## src/rtl/fetch_buffer.sv

```systemverilog
// Fetch buffer: in-order FIFO of {pc, instr} pairs between fetch and decode.
// Optional zero-latency empty bypass is enabled by defining FETCH_BUF_BYPASS_EN.
module fetch_buffer #(
   parameter int DEPTH = 4,
   parameter int AW    = 2
) (
   input  logic          clk,
   input  logic          reset,
   input  logic          flush,
   input  logic          in_valid,
   output logic          in_ready,
   input  logic [31:0]   in_pc,
   input  logic [31:0]   in_instr,
   output logic          out_valid,
   input  logic          out_ready,
   output logic [31:0]   out_pc,
   output logic [31:0]   out_instr,
   output logic [AW:0]   count
);

   typedef struct packed {
      logic [31:0] pc;
      logic [31:0] instr;
   } entry_t;

   localparam logic [AW:0] FULL = (AW+1)'(DEPTH);

   entry_t        mem [DEPTH];
   logic [AW-1:0] wr_ptr, rd_ptr;
   logic [AW:0]   count_q;
   logic          empty, full;
   logic          bypass, store, pop;
   entry_t        head;

   assign empty    = (count_q == '0);
   assign full     = (count_q == FULL);
   assign in_ready = ~full;
   assign count    = count_q;

`ifdef FETCH_BUF_BYPASS_EN
   // Empty buffer: present the incoming pair directly; it is only stored if decode stalls.
   assign bypass = empty & in_valid & ~flush & ~reset;
   assign store  = in_valid & ~full & ~flush & ~(bypass & out_ready);
`else
   assign bypass = 1'b0;
   assign store  = in_valid & ~full & ~flush;
`endif

   assign pop       = ~empty & out_ready & ~flush;
   assign out_valid = ~empty | bypass;

   always_comb begin
      head = '0;
      if (!empty)
         head = mem[rd_ptr];
      else if (bypass)
         head = '{pc: in_pc, instr: in_instr};
   end

   assign out_pc    = head.pc;
   assign out_instr = head.instr;

   // Storage is not reset; occupancy alone decides what is visible.
   always_ff @(posedge clk) begin
      if (store)
         mem[wr_ptr] <= '{pc: in_pc, instr: in_instr};
   end

   always_ff @(posedge clk or posedge reset) begin
      if (reset) begin
         wr_ptr  <= '0;
         rd_ptr  <= '0;
         count_q <= '0;
      end else if (flush) begin
         wr_ptr  <= '0;
         rd_ptr  <= '0;
         count_q <= '0;
      end else begin
         if (store)
            wr_ptr <= AW'(wr_ptr + 1'b1);
         if (pop)
            rd_ptr <= AW'(rd_ptr + 1'b1);
         case ({store, pop})
            2'b10:   count_q <= count_q + 1'b1;
            2'b01:   count_q <= count_q - 1'b1;
            default: count_q <= count_q;
         endcase
      end
   end

endmodule

```

## config.mk

```make
export PLATFORM = asap7
export DESIGN_NAME = fetch_buffer
export DESIGN_NICKNAME = d
export VERILOG_FILES = /design/src/rtl/fetch_buffer.sv
export SDC_FILE = /design/constraint.sdc
export NUM_CORES = 1
export LEC_CHECK = 0
export ABC_AREA = 1
export BUFFER_PORTS_ARGS = -buffer_cell BUFx3_ASAP7_75t_R
export CELL_PAD_IN_SITES_DETAIL_PLACEMENT = 1
export CELL_PAD_IN_SITES_GLOBAL_PLACEMENT = 1
export CORE_MARGIN = 1.2
export CORE_UTILIZATION = 49
export CORNER = BC
export CTS_BUF_LIST = BUFx8_ASAP7_75t_R
export DETAILED_ROUTE_END_ITERATION = 10
export PLACE_DENSITY_LB_ADDON = 0.1
export SETUP_SLACK_MARGIN = 10.0
export SLEW_MARGIN = 10
export SYNTH_ARGS = -nofsm -noshare
export SYNTH_HDL_FRONTEND = slang
export SYNTH_SLANG_ARGS = --single-unit
```

## constraint.sdc

```tcl
# times in ps, capacitances in fF
create_clock -name clk -period 250 [get_ports clk]
set_input_delay 62.5 -clock clk [delete_from_list [all_inputs] [get_ports clk]]
set_output_delay 62.5 -clock clk [all_outputs]
set_load 2 [all_outputs]
```

==> flow_summary.json, run 1 <==
{
  "outcome": "finished, violations left",
  "violations": "negative setup slack",
  "grt_pass1_vias": 11100,
  "finalCritPeriodShare_pct": 119,
  "core_sq_um": 342,
  "grt_pass1_wl_mm": 6.03,
  "power.density_mw_per_mm2": 30600,
  "start_kind": "flip-flop",
  "placed_cell_area_sq_um": 186,
  "synth.distinct_cells": 21,
  "crit_chain": "INVx2, BUFx12f, AO21x1, AO21x1, AOI21x1, BUFx3",
  "drt_iter0_markers": 177,
  "power_frac_comb_pct": 34.0,
  "clock_power_share_pct": 22.3,
  "gp_congestion": 0.529,
  "fin_crit_ps": 297,
  "regArea_sq_um": 77.3,
  "dieArea_sq_um": 446,
  "seq_power_share_pct": 43.7,
  "gr-total-overflow": 0,
  "fill_cells": 2322,
  "p_leak_nw": 125,
  "clk_pin_slew_worst_paths_ps": 13,
  "synth_flop_cell": "DFFHQNx1",
  "clkLatencyLatePin_ps": 66,
  "ctsHoldBuffers": 0,
  "ir_drop_uv": 6760,
  "critPathMaxFanout": 33,
  "avgSynthCellArea_sq_um": 0.137,
  "rsz0062_at_grt": "yes",
  "grt_max_degree": 66,
  "synth_warnings": 1,
  "hpwl_mm": 2.31,
  "clock_tree.buffer_depth": 3,
  "boundaryPins": 138,
  "ff2ff_path_depth": 8,
  "yosysMostFrequentCell": "AO21x1",
  "r2r-start": "count[1]$_DFFE_PP0P_",
  "initial_core_util_pct": 50.1,
  "relSlewSlack_pct": 80.3,
  "die_w_microns": 21.1,
  "fp.dieH_microns": 21.1,
  "rows": 68,
  "p_switching_mw": 1.83,
  "first_pass_iters": 3,
  "yosys-top-cells-count": "AO21x1 (260), DFFHQNx1 (256), AOI21x1 (194)",
  "max_stage_delay_ps": 53,
  "layout-drive-gt1-share_pct": 28.5,
  "num_antenna_cells": 0,
  "pre_cts_ws_ps": 10.2,
  "synthArstFlopShare_pct": 2.66,
  "grt_usage_pct": 10.2,
  "wl_per_cell_microns": 2.45,
  "clockRootBuffer": "BUFx8",
  "ant_nets": 0,
  "max_freq_ghz": 3.36,
  "crit_path_end_kind": "primary output",
  "synth_top_area_cell": "DFFHQNx1",
  "ys_seq_area_share_pct": 45.1,
  "critical_path_arrival_ps": 235,
  "wl_mm": 3.81,
  "via_per_inst": 7.53,
  "synth_area_leaders": "DFFHQNx1 (44%), AO21x1 (13%), AOI21x1 (13%)",
  "netlist_instances": 1252,
  "finish.utilization_pct": 57.9,
  "synth_area_sq_um": 172,
  "ys_ff_latch": 263,
  "nets": 1465,
  "synth_top_area_share_pct": 43.5,
  "reg2reg_slack_ps": 19,
  "critPathMostFrequentCell": "AO21x1",
  "numCtsBuffers": 31,
  "areaGrowthSynthToFinish_pct": 15.5,
  "cts.sinks": 263,
  "vias": 11700,
  "swShare_pct": 30.2,
  "cts_tree": "built",
  "p_int_mw": 4.23,
  "path_class": "reg -> out",
  "setup_violations": 65,
  "fin_area_sq_um": 198,
  "fin_ws_ps": -47.5,
  "multiInputGateArea_sq_um": 84.2,
  "drv_cap": 0,
  "report.final.slew_viol_count": 0,
  "r2r_end": "mem[2][17]$_DFFE_PP_",
  "cp_slowest_cell": "DFFASRHQNx1",
  "drc_errors": 0,
  "portBuffers": 137,
  "finalHoldViolations": 0,
  "skew_ps": 6.37,
  "hold_path.class": "in -> async",
  "htreeDepth": 1,
  "worstPathRequired_ps": 188,
  "max_slew.worst_pin.slew_ps": 62.9
}
==> timing repair <==
| action | in CTS | in global routing |
|---|---|---|
| gates cloned | 11 | 0 |
| endpoints found under the setup margin | 65 | 65 |
| gates resized for setup | 30 | 5 |
| pin swaps | 24 | 14 |
| setup buffers | 10 | 1 |
| hold endpoints to repair | 0 | 0 |
==> state kept, by name (all words and copies together) (netlist names) <==
signal	count
count	3
mem	256
rd_ptr	2
wr_ptr	2
==> critical path, delay by kind of cell, from the launching register on <==
kind / cells / cell delay [ps]
buffers and inverters: 3 / 53
flip-flops: 1 / 53
AO/OA/AOI/OAI: 3 / 49
==> worst max-delay path by stage <==
stage	start	to	slack, ps	cells past startpoint
after floorplan	flush	mem[0][12]$_DFFE_PP_	32	9
final	rd_ptr[1]$_DFFE_PP0P_	out_instr[27]	-47	6
after detailed placement	count[1]$_DFFE_PP0P_	out_instr[26]	10	5
after global placement	count[1]$_DFFE_PP0P_	out_pc[12]	13	5
after global routing	rd_ptr[0]$_DFFE_PP0P_	out_pc[24]	-50	8
after CTS	rd_ptr[0]$_DFFE_PP0P_	out_pc[28]	-41	8
==> cell families after synthesis <==
kind of cell / after synthesis / share of synthesized area (%)
AND/OR/NAND/NOR: 279 / 14.2
other: 1 / 0.0255
flip-flops: 263 / 45.1
AO/OA/AOI/OAI: 589 / 34.5
XOR/XNOR: 1 / 0.0935
buffers and inverters: 119 / 6.04
==> layout make-up <==
cell class                      instances  area share (%)
Multi-Input combinational cell        869            42.5
Tap cell                              136            2.00
Clock buffer                           42            3.71
Clock inverter                         16           0.405
Timing Repair Buffer                  211            11.8
Sequential cell                       263            39.0
Tie cell                                7           0.155
Inverter                               13           0.368
==> cells in the final DEF (no fill, tap or decap), types with 2 or more instances in the layout <==
| cell type | n |
|---|---|
| BUFx8 | 42 |
| NOR2x1 | 131 |
| OR3x4 | 2 |
| AOI21x1 | 194 |
| OAI21x1 | 5 |
| BUFx6f | 27 |
| OA21x2 | 130 |
| INVx1 | 19 |
| INVx4 | 3 |
| BUFx16f | 2 |
| INVx3 | 2 |
| NAND2x1 | 134 |
| BUFx12f | 10 |
| DFFASRHQNx1 | 7 |
| AND2x2 | 4 |
| BUFx24 | 3 |
| DFFHQNx1 | 256 |
| TIEHIx1 | 7 |
| BUFx4f | 4 |
| AO21x1 | 260 |
| INVx2 | 5 |
| BUFx3 | 164 |
| NAND2x2 | 3 |
| AND3x1 | 2 |
==> power by group through the flow <==
stage	Clock (mW)	Combinational (mW)	Sequential [mW]
detailed placement	0	1.94	2.70
floorplan	0	1.42	2.66
CTS	1.37	2.07	2.65
finish	1.35	2.06	2.65
global placement	0	1.93	2.69
global route	1.42	2.16	2.67
==> metal layers <==
metal / routed length [microns] / part of all wire (%) / global-route usage (%) / vias up
M7: 0 / 0 / 0 / -
M6: 0 / 0 / 0 / 0
M5: 105 / 2.8 / 1.81 / 0
M3: 1810 / 47 / 20.4 / 474
M2: 1610 / 42 / 25.2 / 6603
M1: - / - / - / 4535
M4: 289 / 7.6 / 2.24 / 113
==> through the flow <==
step	instances	hold WS, ps	TNS (ps)	power, mW
finish	1557	3.91	-2627	6.06
global route	1557	2.11	-3050	6.25
CTS	1556	1.67	-2488	6.09
detailed placement	1477	35.5	0	4.64
global placement	1477	35.0	0	4.62
floorplan	1258	34.3	0	4.09
Note: power is estimated with default switching activity, not from simulation.
==> run 2: changes to the inputs <==
--- a/config.mk
+++ b/config.mk
@@ -15,6 +15,7 @@
 export CTS_BUF_LIST = BUFx8_ASAP7_75t_R
 export DETAILED_ROUTE_END_ITERATION = 10
 export PLACE_DENSITY_LB_ADDON = 0.1
+export RECOVER_POWER = 25
 export SETUP_SLACK_MARGIN = 10.0
 export SLEW_MARGIN = 10
 export SYNTH_ARGS = -nofsm -noshare
==> constraint.sdc (replaced) <==
# times in ps, capacitances in fF
create_clock -name clk -period 310 [get_ports clk]
set_input_delay 77.5 -clock clk [delete_from_list [all_inputs] [get_ports clk]]
set_output_delay 77.5 -clock clk [all_outputs]
set_load 2 [all_outputs]
==> run 2 against run 1 <==
Effect of this change:
- the run now ends clean
- routed wire length grew 0.94%
- combinational power shrank 19%
- sequential cell count is the same
- hold slack gained 18 ps
- first-iteration DRC count shrank 25%
- utilization shrank 0.32 points
- critical path depth is the same
- critical endpoint is now out_pc[30]
- largest cell class unchanged
- largest power group unchanged
==> flow_summary.json, run 2 (synthesis gave the netlist of run 1 again) <==
{
  "outcome": "complete, no violations",
  "max_slew.worst_pin.slew_ps": 186,
  "critical_path_arrival_ps": 231,
  "grt_max_degree": 51,
  "gr-total-overflow": 0,
  "relSlewSlack_pct": 41.7,
  "drc_errors": 0,
  "place_inst": 1464,
  "power.density_mw_per_mm2": 24600,
  "max_freq_ghz": 3.24,
  "finalHoldViolations": 0,
  "finalCritPeriodShare_pct": 99.5,
  "rsz0062_at_grt": "yes",
  "drt_iter0_markers": 132,
  "start_kind": "flip-flop",
  "layout-drive-gt1-share_pct": 28.1,
  "clk_pin_slew_worst_paths_ps": 12,
  "whs_ps": 22.3,
  "layout.cells.most_common": "AO21x1",
  "gp_congestion": 0.525,
  "via_per_inst": 7.62,
  "wl_mm": 3.85,
  "initial_core_util_pct": 50.1,
  "grt_usage_pct": 10.2,
  "largest_register": "mem",
  "r2r-start": "count[1]$_DFFE_PP0P_",
  "nets": 1464,
  "hpwl_mm": 2.31,
  "cts.sinks": 263,
  "vias": 11800,
  "r2r_end": "mem[3][22]$_DFFE_PP_",
  "clock_tree.buffer_depth": 3,
  "portBuffers": 137,
  "largest_register_ffs": 256,
  "clkLatencyLatePin_ps": 64,
  "critPathMaxFanout": 41,
  "path_class": "reg -> out",
  "clockRootBuffer": "BUFx8",
  "drv_cap": 0,
  "wl_per_cell_microns": 2.48,
  "hold_path.class": "in -> async",
  "dieArea_sq_um": 446,
  "areaGrowthSynthToFinish_pct": 14.9,
  "die_w_microns": 21.1,
  "fin_crit_ps": 308,
  "grt_pass1_wl_mm": 6.00,
  "finish.utilization_pct": 57.6,
  "htreeDepth": 1,
  "worstPathRequired_ps": 233,
  "report.final.slew_viol_count": 0,
  "most-common-layout-cells": "AO21x1 (260), DFFHQNx1 (256), AOI21x1 (194)",
  "pre_cts_ws_ps": 30.5,
  "fin_setup_tns_ps": 0,
  "fill_cells": 2333,
  "first_pass_iters": 4,
  "fp.dieH_microns": 21.1,
  "crit_path_end_kind": "primary output",
  "regArea_sq_um": 77.3,
  "skew_ps": 4.15,
  "p_leak_nw": 123,
  "ff2ff_path_depth": 8,
  "core_sq_um": 342,
  "numCtsBuffers": 31,
  "num_antenna_cells": 0,
  "rows": 68,
  "grt_pass1_vias": 11200,
  "stdcell_count": 1554,
  "fin_ws_ps": 1.65,
  "cts_tree": "built",
  "worstSetupStartpoint": "rd_ptr[0]$_DFFE_PP0P_",
  "reg2reg_slack_ps": 8,
  "ir_drop_uv": 6060,
  "ant_nets": 0,
  "boundaryPins": 138,
  "multiInputGateArea_sq_um": 84.0,
  "setup_violations": 0
}
run 2: per-stage QoR:
| step | total power [mW] | cell area [sq um] |
|---|---|---|
| after global routing | 4.99 | 197 |
| after detailed placement | 3.70 | 184 |
| final | 4.84 | 197 |
| after floorplan | 3.30 | 172 |
| after global placement | 3.69 | 184 |
| after CTS | 4.87 | 198 |
run 2: repair_timing:
| action | in CTS | in global routing |
|---|---|---|
| setup endpoints to repair | 64 | 64 |
| setup buffers | 13 | 1 |
| gates resized for setup | 87 | 2 |
| hold buffers | 0 | 0 |
| pin swaps | 14 | 8 |
| gates cloned | 19 | 1 |
run 2: how the worst max path moves through the flow:
stage / end
floorplan: mem[0][12]$_DFFE_PP_
global placement: mem[1][49]$_DFFE_PP_
detailed placement: mem[0][34]$_DFFE_PP_
CTS: out_pc[28]
global route: out_pc[28]
finish: out_pc[30]
run 2: layout make-up:
class	count	area share, %
inverter	13	0.370
timing repair buffer	209	11.6
tie	7	0.155
sequential	263	39.2
clock buffer	39	3.46
multi-input combinational	869	42.6
timing repair inverter	1	0.0592
clock inverter	17	0.452
tap	136	2.01
run 2: where the power goes:
part           internal [mW]  switching (mW)
Sequential              1.88           0.257
Combinational          0.900           0.755
Clock                  0.580           0.470
Total                   3.36            1.48
run 2: metal layers:
metal	vias to the layer above	wire length (microns)	global-route usage [%]
M1	4531	-	-
M2	6641	1620	25.1
M3	551	1810	20.3
M4	116	318	2.22
M5	0	101	1.99
M6	0	0	0
M7	-	0	0
run 2: worst max-delay path, cell delays in order (launching register included):
cell,delay (ps)
DFFASRHQNx1,49
BUFx6f,21
INVx6,10
BUFx12f,21
AO21x1,25
AOI21x1,10
BUFx3,17
==> run 3: changes to the inputs <==
--- a/config.mk
+++ b/config.mk
@@ -5,8 +5,9 @@
 export SDC_FILE = /design/constraint.sdc
 export NUM_CORES = 1
 export LEC_CHECK = 0
-export ABC_AREA = 1
+export ABC_AREA = 0
 export BUFFER_PORTS_ARGS = -buffer_cell BUFx3_ASAP7_75t_R
+export CAP_MARGIN = 15
 export CELL_PAD_IN_SITES_DETAIL_PLACEMENT = 1
 export CELL_PAD_IN_SITES_GLOBAL_PLACEMENT = 1
 export CORE_MARGIN = 1.2
@@ -17,7 +18,6 @@
 export PLACE_DENSITY_LB_ADDON = 0.1
 export RECOVER_POWER = 25
 export SETUP_SLACK_MARGIN = 10.0
-export SLEW_MARGIN = 10
 export SYNTH_ARGS = -nofsm -noshare
 export SYNTH_HDL_FRONTEND = slang
 export SYNTH_SLANG_ARGS = --single-unit
==> run 3 against run 2 <==
Effect of this change:
- sequential power grew 9.9%
- clock power grew 9.5%
- non-clock buffer count is 1 higher
- register-to-register slack improved by 5 ps
- design area increased by 6.6%
- setup slack worse by 1.5 ps
- utilization fell by 2.4 points
- hold slack gained 2.6 ps
- largest cell class unchanged
- largest power group unchanged
- highest routed layer unchanged
==> flow_summary.json, run 3 <==
{
  "outcome": "complete, no violations",
  "ir_drop_uv": 5250,
  "routed-wl-m4_microns": 445,
  "hold_path.class": "in -> async",
  "synth_xor_xnor_area_share_pct": 0.255,
  "cts.sinks": 263,
  "synth_flop_cell": "DFFHQNx1",
  "synthArstFlopShare_pct": 2.66,
  "max_slew.worst_pin.slew_ps": 197,
  "grt_max_degree": 65,
  "yosysMostFrequentCell": "DFFHQNx1",
  "fin_ws_ps": 0.136,
  "relSlewSlack_pct": 38.5,
  "hpwl_mm": 2.78,
  "cts_tree": "built",
  "yosys.area_share.simple_pct": 13.3,
  "finalCritPeriodShare_pct": 100,
  "ys_ff_latch": 263,
  "fin_setup_tns_ps": 0,
  "crit_path_end_kind": "primary output",
  "start_kind": "flip-flop",
  "clockRootBuffer": "BUFx8",
  "layout.cells.most_common": "DFFHQNx1",
  "synth_area_sq_um": 189,
  "clock_tree.buffer_depth": 3,
  "synth_comb_area_leader": "compound AO/OA/AOI/OAI gates",
  "synth_top_area_share_pct": 39.5,
  "core_sq_um": 380,
  "fin_crit_ps": 310,
  "synth_top_area_cell": "DFFHQNx1",
  "wl_per_cell_microns": 2.70,
  "numCtsBuffers": 34,
  "power.density_mw_per_mm2": 23500,
  "clk_pin_slew_worst_paths_ps": 11,
  "drc_errors": 0,
  "report.final.slew_viol_count": 0,
  "synth_area_leaders": "DFFHQNx1 (40%), OA21x2 (10%), OA211x2 (8.0%)",
  "fill_cells": 2645,
  "initial_core_util_pct": 49.7,
  "grt_pass1_wl_mm": 7.17,
  "rsz0062_at_grt": "yes",
  "drt_iter0_markers": 198,
  "worstPathRequired_ps": 233,
  "portBuffers": 137,
  "netlist_instances": 1473,
  "grt_pass1_vias": 12900,
  "areaGrowthSynthToFinish_pct": 11.1,
  "clkLatencyLatePin_ps": 60,
  "gr-total-overflow": 0,
  "synth.distinct_cells": 28,
  "rows": 72,
  "synthAdderAreaFrac_pct": 0,
  "dieArea_sq_um": 486,
  "yosys-top-cells-count": "DFFHQNx1 (256), INVx1 (202), OA21x2 (194)",
  "boundaryPins": 138,
  "nets": 1660,
  "synth_warnings": 1,
  "wl_mm": 4.75,
  "first_pass_iters": 4,
  "largest_register_ffs": 256,
  "ys_seq_area_share_pct": 40.9,
  "pre_cts_ws_ps": 51.1,
  "num_antenna_cells": 0,
  "critical_path_arrival_ps": 232,
  "die_w_microns": 22.0,
  "largest_register": "mem",
  "setup_violations": 0,
  "max_freq_ghz": 3.23,
  "vias": 14000,
  "critPathMaxFanout": 14,
  "htreeDepth": 2,
  "grt_usage_pct": 11.6,
  "finalHoldViolations": 0,
  "via_per_inst": 7.93,
  "most-common-layout-cells": "DFFHQNx1 (256), INVx1 (214), OA21x2 (194)",
  "path_class": "reg -> out",
  "gp_congestion": 0.551,
  "avgSynthCellArea_sq_um": 0.128,
  "synth_compound_area_share_pct": 32.7,
  "fp.dieH_microns": 22.0,
  "wl_m2_mm": 1.91,
  "layout-drive-gt1-share_pct": 37.6,
  "drv_cap": 0,
  "skew_ps": 2.31,
  "ant_nets": 0,
  "wl_m3_mm": 2.27,
  "p_leak_nw": 134
}
==> run 3: changes by cell type in the layout (fill, tap and decap cells not counted), sizes merged, moves of 5 or more <==
| cell | before | now |
|---|---|---|
| AND3 | 2 | 7 |
| OA21 | 130 | 194 |
| AOI21 | 194 | 128 |
| NAND2 | 137 | 131 |
| BUF | 248 | 256 |
| OR3 | 2 | 136 |
| INV | 31 | 217 |
| NOR2 | 132 | 3 |
| AO21 | 260 | 129 |
| OA211 | 0 | 130 |
==> run 3: worst max-delay path, stage by stage, from the launching register on <==
cell and delay, ps:
DFFASRHQNx1 43, BUFx6f 19, BUFx4f 19, BUFx16f 18, NAND2x1 7, OA211x2 26, OA21x2 19, BUFx3 14
==> run 3: final cells by class <==
cell class              count  area, sq um  area share [%]
clock buffers              46         8.05            3.83
clock inverters            14        0.627           0.299
inverters                 203         8.92            4.25
multi-input cells         872         88.0            41.9
flip-flops and latches    263         77.3            36.8
well taps                 144         4.20            2.00
tie cells                   7        0.306           0.146
repair buffers            210         22.5            10.7
==> run 3: where the power goes <==
part | switching [mW] | internal [mW]
Combinational | 0.622 | 0.818
Clock | 0.477 | 0.677
Sequential | 0.302 | 2.04
Total | 1.40 | 3.54
==> run 3: worst paths after layout <==
path	endpoint	slack, ps	cells past startpoint	from
hold / removal	count[0]$_DFFE_PP0P_	25	2	reset
min in group clk	mem[1][28]$_DFFE_PP_	32	2	in_instr[28]
setup / recovery	out_pc[19]	0.1	7	rd_ptr[0]$_DFFE_PP0P_
setup reg to reg	mem[1][12]$_DFFE_PP_	13	7	count[1]$_DFFE_PP0P_
max in group asynchronous	wr_ptr[1]$_DFFE_PP0P_	274	2	reset
hold reg to reg	mem[1][18]$_DFFE_PP_	46	2	mem[1][18]$_DFFE_PP_
==> run 3: per-stage QoR <==
stage | cell area [sq um] | util [%] | instances | hold slack [ps] | power [mW]
global placement | 195 | 51.4 | 1670 | 45.7 | 3.72
floorplan | 189 | - | 1479 | 44.9 | 3.54
detailed placement | 195 | 51.4 | 1670 | 45.6 | 3.74
finish | 210 | 55.2 | 1759 | 24.9 | 4.94
CTS | 209 | 55.0 | 1754 | 21.0 | 4.94
global route | 210 | 55.2 | 1759 | 22.5 | 5.09
==> run 3: logic make-up after synthesis <==
kind of cell           Yosys count
XOR/XNOR                         3
AO/OA/AOI/OAI                  586
buffers and inverters          337
flip-flops                     263
other                            1
AND/OR/NAND/NOR                283
==> run 3: metal layers <==
| metal | track usage, % | part of all wire, % | vias up |
|---|---|---|---|
| M1 | - | - | 5197 |
| M2 | 27.7 | 40 | 7828 |
| M3 | 23.5 | 48 | 801 |
| M4 | 2.74 | 9.4 | 130 |
| M5 | 2.33 | 2.6 | 0 |
| M6 | 0 | 0 | 0 |
| M7 | 0 | 0 | - |
==> run 3: what timing repair did <==
item / CTS / global route
setup buffers: 7 / 3
gates resized for setup: 53 / 13
pin swaps: 12 / 11
setup endpoints to repair: 63 / 64
cloned: 17 / 2
hold buffers: 0 / 0
